<file path="src/rtl/cp0_core.sv">
// Coprocessor-0 for a 5-stage MIPS pipeline: SR/Cause/EPC/PRId, interrupt and exception entry, eret.
// Latency: mfc0 read data (DOut) and IntReq are combinational; register updates land on the next rising clk edge.
// Backpressure: none; IntReq is a flush request that the pipeline must honour in the same cycle.
//
// Ports:
//   clk, reset (async, active-low)
//   A1 -> DOut      : mfc0 read port (register number -> 32-bit data)
//   A2, DIn, We     : mtc0 write port (M stage)
//   PC_M, ExcCode_M, BD_M : M-stage instruction context captured on exception entry
//   HWInt           : level-sensitive external interrupt lines [7:2]
//   EXLClr          : eret in M stage
//   IntReq          : take exception/interrupt this cycle
//   EPC             : exception return word address
// Optional feature: define CP0_EXC_CNT_EN to add register 16, a count of exception/interrupt entries.
module cp0_core #(
    parameter logic [31:0] PRID = 32'h0000_0700
) (
    input  logic        clk,
    input  logic        reset,
    input  logic [4:0]  A1,
    input  logic [4:0]  A2,
    input  logic [31:0] DIn,
    input  logic        We,
    input  logic [29:0] PC_M,
    input  logic [4:0]  ExcCode_M,
    input  logic        BD_M,
    input  logic [5:0]  HWInt,
    input  logic        EXLClr,
    output logic        IntReq,
    output logic [29:0] EPC,
    output logic [31:0] DOut
);

    localparam logic [4:0] REG_SR    = 5'd12;
    localparam logic [4:0] REG_CAUSE = 5'd13;
    localparam logic [4:0] REG_EPC   = 5'd14;
    localparam logic [4:0] REG_PRID  = 5'd15;
`ifdef CP0_EXC_CNT_EN
    localparam logic [4:0] REG_CNT   = 5'd16;
`endif

    // Status register fields
    logic [5:0]  sr_im;
    logic        sr_exl;
    logic        sr_ie;
    // Cause register fields
    logic        cause_bd;
    logic [5:0]  cause_ip;
    logic [4:0]  cause_exc;
    // Exception PC (word address)
    logic [29:0] epc_r;

    logic        int_hit;
    logic        exc_hit;
    logic        wr_ok;

    // Interrupts and exceptions are both masked while already in the handler (EXL=1).
    assign int_hit = (|(HWInt & sr_im)) & sr_ie & ~sr_exl;
    assign exc_hit = (ExcCode_M != 5'd0) & ~sr_exl;
    assign IntReq  = int_hit | exc_hit;

    // mtc0 and eret only take effect when no exception entry is happening this edge.
    assign wr_ok   = ~IntReq;

    assign EPC     = epc_r;

    always_ff @(posedge clk or negedge reset) begin
        if (!reset) begin
            sr_im     <= 6'd0;
            sr_exl    <= 1'b0;
            sr_ie     <= 1'b0;
            cause_bd  <= 1'b0;
            cause_ip  <= 6'd0;
            cause_exc <= 5'd0;
            epc_r     <= 30'd0;
        end else begin
            // Pending-interrupt bits mirror the lines unconditionally.
            cause_ip <= HWInt;
            if (IntReq) begin
                sr_exl    <= 1'b1;
                // Interrupt wins over a simultaneous synchronous exception.
                cause_exc <= int_hit ? 5'd0 : ExcCode_M;
                cause_bd  <= BD_M;
                // A delay-slot instruction restarts at its branch, one word earlier.
                epc_r     <= BD_M ? (PC_M - 30'd1) : PC_M;
            end else begin
                if (We && (A2 == REG_SR)) begin
                    sr_im  <= DIn[15:10];
                    sr_exl <= DIn[1];
                    sr_ie  <= DIn[0];
                end
                if (We && (A2 == REG_EPC)) begin
                    epc_r <= DIn[31:2];
                end
                // eret applied after the mtc0 so it always leaves EXL cleared.
                if (EXLClr) begin
                    sr_exl <= 1'b0;
                end
            end
        end
    end

`ifdef CP0_EXC_CNT_EN
    logic [31:0] exc_cnt;

    always_ff @(posedge clk or negedge reset) begin
        if (!reset) begin
            exc_cnt <= 32'd0;
        end else if (IntReq) begin
            exc_cnt <= exc_cnt + 32'd1;
        end else if (wr_ok && We && (A2 == REG_CNT)) begin
            exc_cnt <= DIn;
        end
    end
`endif

    always_comb begin
        DOut = 32'h0;
        case (A1)
            REG_SR:    DOut = {16'h0, sr_im, 8'h0, sr_exl, sr_ie};
            REG_CAUSE: DOut = {cause_bd, 15'h0, cause_ip, 3'h0, cause_exc, 2'h0};
            REG_EPC:   DOut = {epc_r, 2'b00};
            REG_PRID:  DOut = PRID;
`ifdef CP0_EXC_CNT_EN
            REG_CNT:   DOut = exc_cnt;
`endif
            default:   DOut = 32'h0;
        endcase
    end

endmodule

</file>
<file path="config.mk">
export PLATFORM = asap7
export DESIGN_NAME = cp0_core
export DESIGN_NICKNAME = d
export VERILOG_FILES = /design/src/rtl/cp0_core.sv
export SDC_FILE = /design/constraint.sdc
export NUM_CORES = 1
export LEC_CHECK = 0
export BUFFER_PORTS_ARGS = -buffer_cell BUFx3_ASAP7_75t_R
export CORE_AREA = 2.5 2.5 16.4 9.7
export CORNER = BC
export CTS_BUF_LIST = BUFx4_ASAP7_75t_R BUFx8_ASAP7_75t_R
export DETAILED_ROUTE_END_ITERATION = 8
export DIE_AREA = 0 0 18.9 12.2
export PLACE_DENSITY = 0.87
export RECOVER_POWER = 100
export SLEW_MARGIN = 20
export SYNTH_ARGS = -nofsm -noshare
export SYNTH_HDL_FRONTEND = slang
export SYNTH_SLANG_ARGS = --single-unit
</file>
<file path="constraint.sdc">
# times in ps, capacitances in fF
create_clock -name clk -period 620 [get_ports clk]
set_input_delay 124 -clock clk [delete_from_list [all_inputs] [get_ports clk]]
set_output_delay 124 -clock clk [all_outputs]
set_load 2 [all_outputs]
</file>
<file path="asap7_excerpts/config.mk">
# Some lines of asap7/config.mk
# A value set with ?= is a default, which the design's own settings replace.
export DONT_USE_CELLS          = *x1p*_ASAP7* *xp*_ASAP7*
export DONT_USE_CELLS          += SDF* ICG*
export IO_PLACER_H             ?= M4
export IO_PLACER_V             ?= M5
export PLACE_DENSITY ?= 0.60
export MIN_ROUTING_LAYER       ?= M2
export MIN_CLK_ROUTING_LAYER   ?= M4
export MAX_ROUTING_LAYER       ?= M7
</file>
<file path="asap7_excerpts/tech.lef">
# Some lines of asap7/lef/asap7_tech_1x_201209.lef
LAYER M1
  TYPE ROUTING ;
  DIRECTION VERTICAL ;
  PITCH 0.036 ;
  WIDTH 0.018 ;
END M1
LAYER M2
  TYPE ROUTING ;
  DIRECTION HORIZONTAL ;
  WIDTH 0.018 ;
  PITCH 0.045 0.036 ;
END M2
LAYER M3
  TYPE ROUTING ;
  DIRECTION VERTICAL ;
  PITCH 0.036 ;
  WIDTH 0.018 ;
END M3
LAYER M4
  TYPE ROUTING ;
  DIRECTION HORIZONTAL ;
  PITCH 0.048 ;
  WIDTH 0.024 ;
END M4
LAYER M5
  TYPE ROUTING ;
  DIRECTION VERTICAL ;
  PITCH 0.048 ;
  WIDTH 0.024 ;
END M5
LAYER M6
  TYPE ROUTING ;
  DIRECTION HORIZONTAL ;
  PITCH 0.064 ;
  WIDTH 0.032 ;
END M6
LAYER M7
  TYPE ROUTING ;
  DIRECTION VERTICAL ;
  PITCH 0.064 ;
  WIDTH 0.032 ;
  TYPE ROUTING ;
  DIRECTION VERTICAL ;
END M7
# Some lines of asap7/lef/asap7sc7p5t_28_R_1x_220121a.lef
SITE asap7sc7p5t
  CLASS CORE ;
  SIZE 0.054 BY 0.270 ;
END asap7sc7p5t
</file>
<file path="asap7_excerpts/setRC.tcl">
# Some lines of asap7/setRC.tcl
# Resistance in kohm and capacitance in fF, per um of wire. Final timing uses extracted values instead.
set_layer_rc -layer M2 -resistance 4.62311E-02 -capacitance 1.84542E-01
set_layer_rc -layer M3 -resistance 3.63251E-02 -capacitance 1.53955E-01
set_layer_rc -layer M4 -resistance 2.03083E-02 -capacitance 1.89434E-01
set_layer_rc -layer M5 -resistance 1.93005E-02 -capacitance 1.71593E-01
set_layer_rc -layer M6 -resistance 1.18619E-02 -capacitance 1.76146E-01
set_layer_rc -layer M7 -resistance 1.25311E-02 -capacitance 1.47030E-01
set_wire_rc -signal -resistance 3.23151E-02 -capacitance 1.73323E-01
set_wire_rc -clock -resistance 5.13971E-02 -capacitance 1.44549E-01
</file>
<file path="asap7_excerpts/cells.lib">
/* An excerpt, not the whole library; the values are those that the flow read. Cells: for some kinds
   of gate, the type with the most total area after synthesis (run 1). It also covers part of the
   worst setup path after layout (run 1). Some of that path's arcs have their delay table, in full.
   All files have the units and conditions of the first. Everything else is left out. */
/* asap7/lib/NLDM/asap7sc7p5t_SIMPLE_RVT_FF_nldm_211120.lib.gz */
library (asap7sc7p5t_SIMPLE_RVT_FF_nldm_250407) {
  delay_model : table_lookup;
  capacitive_load_unit (1,ff);
  leakage_power_unit : "1pW";
  time_unit : "1ps";
  voltage_unit : "1V";
  nom_temperature : 0;
  nom_voltage : 0.77;
  operating_conditions (FF_0.77_0) {
    process : 1;
    temperature : 0;
    voltage : 0.77;
  }
  lu_table_template (delay_template_7x7) {
    variable_1 : input_net_transition;
    variable_2 : total_output_net_capacitance;
  }
  cell (AND3x1_ASAP7_75t_R) {
    area : 0.08748;
    pin (Y) {
      direction : output;
      function : "(A * B * C)";
      max_capacitance : 46.08;
      timing () {
        related_pin : "A";
        timing_sense : positive_unate;
        timing_type : combinational;
        cell_rise (delay_template_7x7) {
          index_1 ("5, 10, 20, 40, 80, 160, 320");
          index_2 ("0.72, 1.44, 2.88, 5.76, 11.52, 23.04, 46.08");
          values ( \
            "16.0344, 18.6404, 23.0903, 31.0843, 46.3355, 76.5464, 136.823", \
            "17.3127, 19.9042, 24.3472, 32.3537, 47.6155, 77.8285, 138.107", \
            "19.8466, 22.4517, 26.9087, 34.9106, 50.1874, 80.3965, 140.697", \
            "23.2598, 25.891, 30.4629, 38.6268, 53.9673, 84.1819, 144.492", \
            "28.0943, 30.7526, 35.2763, 43.4149, 58.9087, 89.3045, 149.595", \
            "34.8629, 37.6854, 42.2992, 50.426, 65.7889, 96.2693, 156.899", \
            "44.3464, 47.5245, 52.4611, 60.7998, 76.2058, 106.644, 167.15" \
          );
        }
      }
    }
    pin (A) {
      direction : input;
      capacitance : 0.653322;
      rise_capacitance : 0.652422;
      fall_capacitance : 0.653322;
    }
    pin (B) {
      direction : input;
      capacitance : 0.612447;
      rise_capacitance : 0.612447;
      fall_capacitance : 0.601276;
    }
    pin (C) {
      direction : input;
      capacitance : 0.645417;
      rise_capacitance : 0.645417;
      fall_capacitance : 0.633478;
    }
  }
  cell (AND4x1_ASAP7_75t_R) {
    area : 0.10206;
    cell_leakage_power : 60.849;
    leakage_power () {
      value : 60.849;
    }
    pin (Y) {
      direction : output;
      function : "(A * B * C * D)";
      max_capacitance : 46.08;
    }
    pin (A) {
      direction : input;
      capacitance : 0.65759;
      rise_capacitance : 0.656388;
      fall_capacitance : 0.65759;
    }
    pin (B) {
      direction : input;
      capacitance : 0.613859;
      rise_capacitance : 0.613859;
      fall_capacitance : 0.603316;
    }
    pin (C) {
      direction : input;
      capacitance : 0.612111;
      rise_capacitance : 0.612111;
      fall_capacitance : 0.600632;
    }
    pin (D) {
      direction : input;
      capacitance : 0.630056;
      rise_capacitance : 0.630056;
      fall_capacitance : 0.617848;
    }
  }
  cell (NAND2x1_ASAP7_75t_R) {
    area : 0.08748;
    cell_leakage_power : 73.0228;
    leakage_power () {
      value : 73.0228;
    }
    pin (Y) {
      direction : output;
      function : "(!A) + (!B)";
      max_capacitance : 46.08;
      timing () {
        related_pin : "B";
        timing_sense : negative_unate;
        timing_type : combinational;
        cell_fall (delay_template_7x7) {
          index_1 ("5, 10, 20, 40, 80, 160, 320");
          index_2 ("0.72, 1.44, 2.88, 5.76, 11.52, 23.04, 46.08");
          values ( \
            "5.07962, 6.60964, 9.56679, 15.401, 26.994, 50.1675, 96.4414", \
            "6.2146, 8.04685, 11.0664, 16.9149, 28.5445, 51.6913, 98.0291", \
            "7.52647, 9.95867, 13.8238, 19.9753, 31.6101, 54.7895, 101.113", \
            "9.01385, 12.2779, 17.3905, 25.3686, 37.7962, 60.9974, 107.375", \
            "10.4924, 14.7092, 21.5665, 32.2384, 48.427, 73.4517, 119.847", \
            "11.2839, 16.9624, 26.0131, 40.2937, 61.8858, 94.5008, 144.766", \
            "10.0819, 17.6799, 29.8127, 48.5209, 77.6413, 121.129, 186.739" \
          );
        }
      }
    }
    pin (A) {
      direction : input;
      capacitance : 1.07898;
      rise_capacitance : 1.07898;
      fall_capacitance : 1.04531;
    }
    pin (B) {
      direction : input;
      capacitance : 1.08055;
      rise_capacitance : 1.07894;
      fall_capacitance : 1.08055;
    }
  }
  cell (OR2x2_ASAP7_75t_R) {
    area : 0.08748;
    pin (Y) {
      direction : output;
      function : "(A) + (B)";
      max_capacitance : 92.16;
      timing () {
        related_pin : "B";
        timing_sense : positive_unate;
        timing_type : combinational;
        cell_fall (delay_template_7x7) {
          index_1 ("5, 10, 20, 40, 80, 160, 320");
          index_2 ("1.44, 2.88, 5.76, 11.52, 23.04, 46.08, 92.16");
          values ( \
            "16.225, 18.6723, 22.7741, 29.9902, 43.6245, 70.4818, 124.008", \
            "17.7157, 20.1673, 24.2669, 31.485, 45.1278, 71.9987, 125.53", \
            "20.7449, 23.1828, 27.2918, 34.5244, 48.1613, 75.0262, 128.562", \
            "25.3558, 27.8826, 32.067, 39.4018, 53.0628, 79.912, 133.431", \
            "31.7211, 34.3749, 38.662, 46.0449, 59.873, 86.7579, 140.292", \
            "40.5492, 43.4688, 47.965, 55.4839, 69.2089, 96.2105, 149.902", \
            "53.1257, 56.3535, 61.3534, 69.1992, 83.0302, 109.82, 163.451" \
          );
        }
      }
    }
    pin (A) {
      direction : input;
      capacitance : 0.574119;
      rise_capacitance : 0.561511;
      fall_capacitance : 0.574119;
    }
    pin (B) {
      direction : input;
      capacitance : 0.572042;
      rise_capacitance : 0.572042;
      fall_capacitance : 0.571471;
    }
  }
  cell (OR4x1_ASAP7_75t_R) {
    area : 0.10206;
    cell_leakage_power : 68.2901;
    leakage_power () {
      value : 68.2901;
    }
    pin (Y) {
      direction : output;
      function : "(A) + (B) + (C) + (D)";
      max_capacitance : 46.08;
    }
    pin (A) {
      direction : input;
      capacitance : 0.65693;
      rise_capacitance : 0.65693;
      fall_capacitance : 0.65538;
    }
    pin (B) {
      direction : input;
      capacitance : 0.613645;
      rise_capacitance : 0.602144;
      fall_capacitance : 0.613645;
    }
    pin (C) {
      direction : input;
      capacitance : 0.612334;
      rise_capacitance : 0.599666;
      fall_capacitance : 0.612334;
    }
    pin (D) {
      direction : input;
      capacitance : 0.630443;
      rise_capacitance : 0.61667;
      fall_capacitance : 0.630443;
    }
  }
}
/* asap7/lib/NLDM/asap7sc7p5t_SEQ_RVT_FF_nldm_220123.lib */
library (asap7sc7p5t_SEQ_RVT_FF_nldm_220123) {
  cell (DFFASRHQNx1_ASAP7_75t_R) {
    area : 0.37908;
    leakage_power () {
      value : 190.671;
    }
    pin (QN) {
      direction : output;
      function : "IQN";
      max_capacitance : 46.08;
    }
    pin (CLK) {
      direction : input;
      capacitance : 0.503152;
      rise_capacitance : 0.503152;
      fall_capacitance : 0.502958;
    }
    pin (D) {
      direction : input;
      capacitance : 0.623429;
      rise_capacitance : 0.623429;
      fall_capacitance : 0.620511;
    }
    pin (RESETN) {
      direction : input;
      capacitance : 0.802909;
      rise_capacitance : 0.802909;
      fall_capacitance : 0.800303;
    }
    pin (SETN) {
      direction : input;
      capacitance : 1.16446;
      rise_capacitance : 1.16211;
      fall_capacitance : 1.16446;
    }
    ff (IQN,IQNN) {
      clear : "!SETN";
      clocked_on : "CLK";
      next_state : "!D";
      preset : "!RESETN";
    }
  }
}
</file>
### Word-level counts from Yosys, hierarchy flattened

Cells that the tools add are included.

* input bits: 88
* output and inout port bits: 63
* flip-flop bits (word level): 50
* word-level logic and storage cells: 36

* reduce and logical (&&, ||, !) cells: 7
* muxes and demuxes: 8
* equality and inequality tests: 6
* add/subtract/negate cells: 1
* bitwise logic cells: 7

Operators with widths (count)
* one-hot mux 32 bit (4 select lines): 1
* 2-to-1 mux 30 bit: 3
* equality test 5 x 4 -> 1 bit (second input constant): 6
* subtractor 30 x 1 -> 30 bit (second input constant): 1
* AND 6 bit: 1
* OR reduction 6 bit: 1
* 2-to-1 mux 5 bit: 1
* nonzero test 5 bit: 1
* AND 1 bit: 3
* 2-to-1 mux 1 bit: 3
* nonzero test 3 bit: 1
* logical AND 1 bit: 2
* NOT 1 bit: 2
* AND reduction 2 bit: 1
* nonzero test 2 bit: 1
* OR 1 bit: 1

### Logic depth before layout (Yosys ltp)

Gate-level depths: netlist (run 1).

* depth in word-level cells: 7
* gate-level depth with buffers: 7
* gate-level depth less buffers: 6

### Worst setup path after synthesis (run 1)

OpenSTA, ideal clock, no wires.

* path kind: input -> output
* from: in A1[4]
* to: out DOut[3]
* stages on the path: 7
* required time: 496.0 ps
* path buffers: 2
* arrival: 254.8 ps
* slack: 241.2 ps
* path through: INVx1 -> AND3x1 -> NAND2x1 -> OR2x2 -> BUFx2 -> BUFx2 -> OAI22x1

* cells in the longest elaborated chain, start to end: 2
* elaborated cells on any way between the ends: 5
* those cells by class: 4 x eq/ne; 1 x mux

Ends and longest elaborated chain
* start: declaration: line 20 `input logic [4:0] A1,`
* equality test 5 x 4 -> 1 bit: line 119 `case (A1)`
* one-hot mux 32 bit (4 select lines) (*): line 119
* end: declaration: line 31 `output logic [31:0] DOut`

Every way passes the cells marked *; elsewhere a longest branch is shown, timed or not.

### Worst setup path in the final report (run 1)

* from: in A1[4]
* to: out DOut[17]

Same word-level chain as after synthesis.

### Use of the excerpt's cells after synthesis (run 1)

Cells by type
* DFFASRHQNx1: count 50, area of all instances 18.954 um^2
* AND4x1: count 32, area of all instances 3.266 um^2
* NAND2x1: count 35, area of all instances 3.062 um^2
* OR4x1: count 26, area of all instances 2.654 um^2
* OR2x2: count 20, area of all instances 1.750 um^2
* AND3x1: count 6, area of all instances 0.525 um^2
* types not in the excerpt (26): count 240, area of all instances 24.057 um^2
* total: count 409, area of all instances 54.267 um^2

### Cell delays on the worst setup path of the routed design (run 1)

Extracted parasitics: loads include the wires, and delays are computed at the effective capacitance, not at the whole load.

* path kind: input -> output
* arrival at the input port: 124.0 ps

Arc by arc
* BUFx3: timing arc A to Y, edge in and out fall to fall, input wire delay 0.1 ps, input transition 0.3 ps, fanout 2, load capacitance 1.46 fF, arc delay 10.7 ps
* INVx1: timing arc A to Y, edge in and out fall to rise, input wire delay 0.1 ps, input transition 5.8 ps, fanout 1, load capacitance 0.80 fF, arc delay 5.6 ps
* AND3x1: timing arc A to Y, edge in and out rise to rise, input wire delay 0.1 ps, input transition 6.9 ps, fanout 3, load capacitance 2.33 fF, arc delay 21.8 ps
* NAND2x1: timing arc B to Y, edge in and out rise to fall, input wire delay 0.2 ps, input transition 18.7 ps, fanout 8, load capacitance 7.43 fF, arc delay 22.4 ps
* OR2x2: timing arc B to Y, edge in and out fall to fall, input wire delay 0.6 ps, input transition 38.7 ps, fanout 22, load capacitance 31.54 fF, arc delay 50.2 ps
* NOR2x1: timing arc B to Y, edge in and out fall to rise, input wire delay 23.7 ps, input transition 116.5 ps, fanout 1, load capacitance 0.72 fF, arc delay 16.5 ps
* BUFx2: timing arc A to Y, edge in and out rise to rise, input wire delay 0.1 ps, input transition 23.2 ps, fanout 1, load capacitance 2.31 fF, arc delay 19.0 ps

* arrival: 295.3 ps
* required time: 496.0 ps
* slack: 200.7 ps

==> run metrics, run 1 <==
status=completed; Hold WS=roughly 46 ps; number of clock buffers inserted by TritonCTS=5; synthesized area=approximately 54 um^2; Final setup viols=0; relative slew slack=31.6%; number of vias per cell=7.43; most instantiated cells after synthesis=DFFASRHQNx1, INVx1, NAND2x1; Hold Buf Count CTS=0; clock period minus worst slack=419 ps; Clock Tree Buf Depth=2; largest area contributor in the netlist=DFFASRHQNx1; largest net degree at the start of global routing=51; CTS resizes=0; DP HPWL=roughly 1.3 mm; first-pass GRT wire length=2.44 mm; post-place instance area=69.0 um^2; Root Driver=BUFx4; wl on M2=~530 um; Inserted Diodes=0; Slew Viols, Final=0; First DRT Iteration DRCs=103; gr ovfl total=0; # rows=25; Max Cap Viol=0; PortBufs=150; RSZ-0062 raised after global routing=no; CTS tree=built; Post-CTS Setup Inserts=0; Vias=4745; f_max=2390 MHz; DR pass1 iterations=4; wire length on M4=243 um; RD Place Congestion=0.585; top-area cell type share of the netlist area=a little over a third; pwr/cell area=8990 nW/um^2; Die ar.=231 um^2; Final period util=67.6%; syn_area_per_cell=between 0.1 and 0.15 um^2; critical path arrival=295 ps; Synth Instances=409; CTS HTree Levels=2; most numerous cell in the Yosys netlist=DFFASRHQNx1; routed len/inst=2.51 um; layout net count=677; detailed-route DRC error count=0; Final Skew=2.53 ps; fillers=575; Synth area leaders=DFFASRHQNx1, AND4x1, NAND2x1; IO Pins=151; CP Max Fanout=22; LEAKAGE=around 37 nW; Hold Fails Final Rpt=0; CP Data Required Time=496 ps; Worst-Skew Late Latency=44 ps; Die Wd=approximately 19 um; routed wl M3=about 650 um; flops & latches, synth=50; asr flop ratio synth=100%; core area=93.3 um^2; Yosys cell types=32; share of post-route cells with drive strength above 1=38.2%; ys flop type=DFFASRHQNx1; final WL=approximately 1.6 mm; Initial Util=58.2%; setup total negative slack=0 ps; sequential share of the synthesized area=34.9%; Slew @ Worst Pin=219 ps; Final Util=73.5%; Routed Antenna Nets=0; crit path kind=in2out; total design power=0.617 mW; clock sinks=50; vias in the first global route=4494; GRT Resource Usage Total=under 10%; min-delay worst type=reg2reg; slowest CP cell=OR2x2; CP endpoint kind=primary output; YS warnings=1; crit-path cells=BUFx3 -> INVx1 -> AND3x1 -> NAND2x1 -> OR2x2 -> NOR2x1 -> BUFx2; VDD IR-drop max=2.47 mV; nature of the critical path startpoint=input pin; Area growth syn-to-layout=26.4%; Finished Cell Area=68.6 um^2; clk slew on worst S/H paths=around 22 ps; CP max stage delay=between 50 and 60 ps; die height=12.2 um
-- where the power goes --
group / switching, mW / internal [mW] / total, mW
registers: 0.0488 / 0.191 / 0.240
clock network: 0.0418 / 0.0217 / 0.0635
logic: 0.163 / 0.150 / 0.313
-- critical path, delay by kind of cell --
| kind | cells | cell delay (ps) |
|---|---|---|
| simple gates | 4 | 111 |
| buf+inv | 3 | 35 |
-- sequential cells by signal (all words and copies together), names as in the netlist --
name / count
EPC: 30
cause_bd: 1
cause_exc: 5
cause_ip: 6
sr_exl: 1
sr_ie: 1
sr_im: 6
-- layout make-up --
type                    count  area, um^2  share of cell area, %
flip-flops and latches     50        19.0                   27.6
clock inverters             2       0.175                  0.255
repair buffers            152        12.2                   17.8
clock buffers               5       0.510                  0.744
inverters                  46        2.01                   2.93
multi-input cells         284        31.1                   45.3
well taps                  50        1.46                   2.13
tie cells                  50        2.19                   3.19
-- routing by layer --
layer | global-route usage, % | part of all wire, %
M7 | 0 | 0
M3 | 13.9 | 41
M4 | 5.04 | 15
M2 | 16.8 | 33
M5 | 5.34 | 11
M6 | 0 | 0
-- path summary, 6_finish.rpt --
check	depth (start not counted)	slack (ps)	end	start
setup / recovery	7	201	DOut[17]	A1[4]
hold / removal	1	46	sr_im[0]	sr_im[0]
setup reg to reg	7	335	EPC[20]	sr_im[0]
hold reg to reg	1	46	sr_im[0]	sr_im[0]
max in group asynchronous	1	472	cause_exc[0]	reset
min in group asynchronous	1	101	EPC[20]	reset
-- metrics by stage --
step	worst slack [ps]	cells
after CTS	208	639
after global routing	196	639
final	201	639
after detailed placement	208	632
after global placement	213	632
after floorplan	241	458
-- cell usage in the layout, fill, tap and decap left out, types with 8 or more instances in the layout --
cell         synthesis  routed
OR2x2               20      20
XNOR2x2              9       9
AOI21x1              8       8
AND2x2               8       8
DFFASRHQNx1         50      50
OR3x1               13      13
NAND2x1             35      35
AO21x1              23      23
NOR2x1              19      19
AO221x1              8       8
OAI22x1             10      10
OA211x2              8       8
INVx1               46      46
BUFx2               25      74
XNOR2x1             10      10
OR5x1               11      11
BUFx3                1      78
XOR2x2               8       8
AND4x1              32      32
TIEHIx1              1      50
OR4x1               26      26
OAI21x1              8       8
-- cell families after synthesis --
group / after synthesis / synth area share [%]
DFF: 50 / 34.9
other: 1 / 0.0806
xor gates and xnor gates: 27 / 8.25
buffers and inverters: 74 / 7.76
AOI/OAI and AO/OA: 84 / 18.6
and+or+nand+nor: 173 / 30.4
No activity file was read; power rests on OpenSTA's default activity.
==> run 2: changes to the inputs <==
- CORE_AREA: 2.5 2.5 16.4 9.7 -> 2.5 2.5 17 10
- DIE_AREA: 0 0 18.9 12.2 -> 0 0 19.5 12.5
- PLACE_DENSITY: 0.87 -> 0.81
- clock period: 620 -> 390 ps (I/O delays scaled with it)
==> run metrics, run 2 (synthesis gave the netlist of run 1 again) <==
status=completed; DR pass1 iterations=4 (unchanged); detailed-route DRC error count=0 (unchanged); IO Pins=151 (unchanged); clk slew on worst S/H paths=22 ps (about the same); leading cell type in the layout, fill and taps excluded=BUFx3; Post-CTS Setup Inserts=0 (unchanged); die height=12.5 um (+2.5%); max reg flops=30 (unchanged); Final period util=83.1%; relative slew slack=42.3% (+11 points); crit path kind=in2out; share of post-route cells with drive strength above 1=38.4% (+0.21 points); Max Cap Viol=0 (unchanged); PortBufs=150 (unchanged); Slew Viols, Final=0 (unchanged); Hold Buf Count CTS=0 (unchanged); Clock Tree Buf Depth=2 (unchanged); gr ovfl total=0 (unchanged); Hold Fails Final Rpt=0 (unchanged); reg2reg path depth=6 (-1); critical path arrival=246 ps (-49 ps); Internal=0.588 mW (+62%); RSZ-0062 raised after global routing=no; CTS HTree Levels=2 (unchanged); Seq pwr share=38.4% (-0.5 points); number of vias per cell=7.61 (+2.5%); First DRT Iteration DRCs=115 (+12%); VDD IR-drop max=5.61 mV (+130%); GRT Resource Usage Total=8.50% (+0.22 points); Logic pwr share=50.7% (about the same); Final Worst Setup Slack=66.0 ps (-135 ps); min-delay worst type=in2reg; number of clock buffers inserted by TritonCTS=5 (unchanged); Die Wd=19.5 um (+3.2%); core area=105 um^2 (+13%); total design power=0.989 mW (+60%); Slew @ Worst Pin=185 ps (-34.0 ps); wire length on M4=355 um (+46%); Final setup viols=0 (unchanged); nature of the critical path startpoint=input pin; final cell count without fillers=645 (+0.94%); f_max=3090 MHz; pwr/cell area=14400 nW/um^2 (+60%); Placement Setup Slack=69.1 ps (-139 ps); hold path depth=1 (unchanged); CP endpoint kind=primary output; most frequent cells in the layout=BUFx3, BUFx2, DFFASRHQNx1, TIEHIx1, INVx1; CP Max Fanout=22 (unchanged); Area growth syn-to-layout=27.0%; clock period minus worst slack=324 ps; Initial Util=51.6% (-6.5 points); LEAKAGE=37.3 nW (+0.72%); Clock Power Share=10.9% (+0.6 points); Inst Count DP=638 (+0.95%); setup total negative slack=0 ps (unchanged); Routed Antenna Nets=0 (unchanged); Hold WS=31.7 ps (-14.5 ps); DP HPWL=1.43 mm (+11%); clock sinks=50 (unchanged); final WL=1.76 mm (+9.8%); Worst-Skew Late Latency=45 ps (about the same); CP Data Required Time=312 ps (-184 ps); Final Skew=3.59 ps (+1.06 ps); CTS resizes=0 (unchanged); layout net count=679 (+0.30%); # rows=27 (+8.0%); Die ar.=244 um^2 (+5.7%); routed wl M3=662 um (+1.7%); routed len/inst=2.73 um (+8.8%); CTS tree=built; Vias=4907 (+3.4%); Inserted Diodes=0 (unchanged); Root Driver=BUFx4; RD Place Congestion=0.570 (-2.6%); vias in the first global route=4479 (-0.33%); fillers=625 (+8.7%); largest net degree at the start of global routing=51 (unchanged); switching fraction of total power=40.6% (-0.52 points); wl on M2=609 um (+14%); first-pass GRT wire length=2.58 mm (+5.7%); Switch Pwr=0.401 mW (+58%)
## run 2: cell types whose count changed in the layout (fill, tap and decap cells not counted)
cell   previous run  this run
BUFx2            74        76
INVx3             0         1
INVx4             2         0
BUFx8             0         1
## run 2: cell type report
type                    instances  area, um^2  area share [%]
clock buffers                   6       0.685           0.994
clock inverters                 1      0.0729           0.106
inverters                      46        2.01            2.92
multi-input cells             284        31.1            45.1
flip-flops and latches         50        19.0            27.5
well taps                      54        1.57            2.29
tie cells                      50        2.19            3.17
repair buffers                154        12.4            17.9
## run 2: metrics by stage
| stage | util [%] | area [um^2] |
|---|---|---|
| 2_1_floorplan | - | 56.4 |
| 3_3_place_gp | 65.9 | 69.3 |
| 3_5_place_dp | 65.9 | 69.3 |
| 4_1_cts | 66.6 | 70.0 |
| 5_1_grt | 65.6 | 68.9 |
| 6_report | 65.6 | 68.9 |
## run 2: final timing paths
path | start | endpoint | slack, ps
max | A1[4] | DOut[17] | 66
max in group asynchronous | reset | cause_ip[0] | 285
min in group asynchronous | reset | EPC[3] | 63
min | HWInt[3] | cause_ip[3] | 32
min reg2reg | sr_im[0] | sr_im[0] | 47
max reg2reg | sr_im[0] | EPC[19] | 141
## run 2: power groups by stage
stage,Sequential [mW],Clock [mW],Combinational (mW)
floorplan,0.373,0,0.363
global placement,0.383,0,0.526
detailed placement,0.384,0,0.532
CTS,0.379,0.108,0.533
global route,0.385,0.114,0.529
finish,0.380,0.107,0.502
## run 2: critical path: stages
cell	delay (ps)
BUFx3	10
INVx1	5
AND3x1	14
NAND2x1	30
OR2x2	55
NOR2x1	16
BUFx2	20
## run 2: per-layer routing
| metal | up-vias | track usage (%) | share of wire, % |
|---|---|---|---|
| M7 | - | 0 | 0 |
| M6 | 0 | 0 | 0 |
| M5 | 2 | 3.72 | 7.7 |
| M4 | 91 | 6.62 | 20 |
| M3 | 514 | 13.5 | 38 |
| M2 | 2546 | 18.3 | 35 |
| M1 | 1754 | - | - |
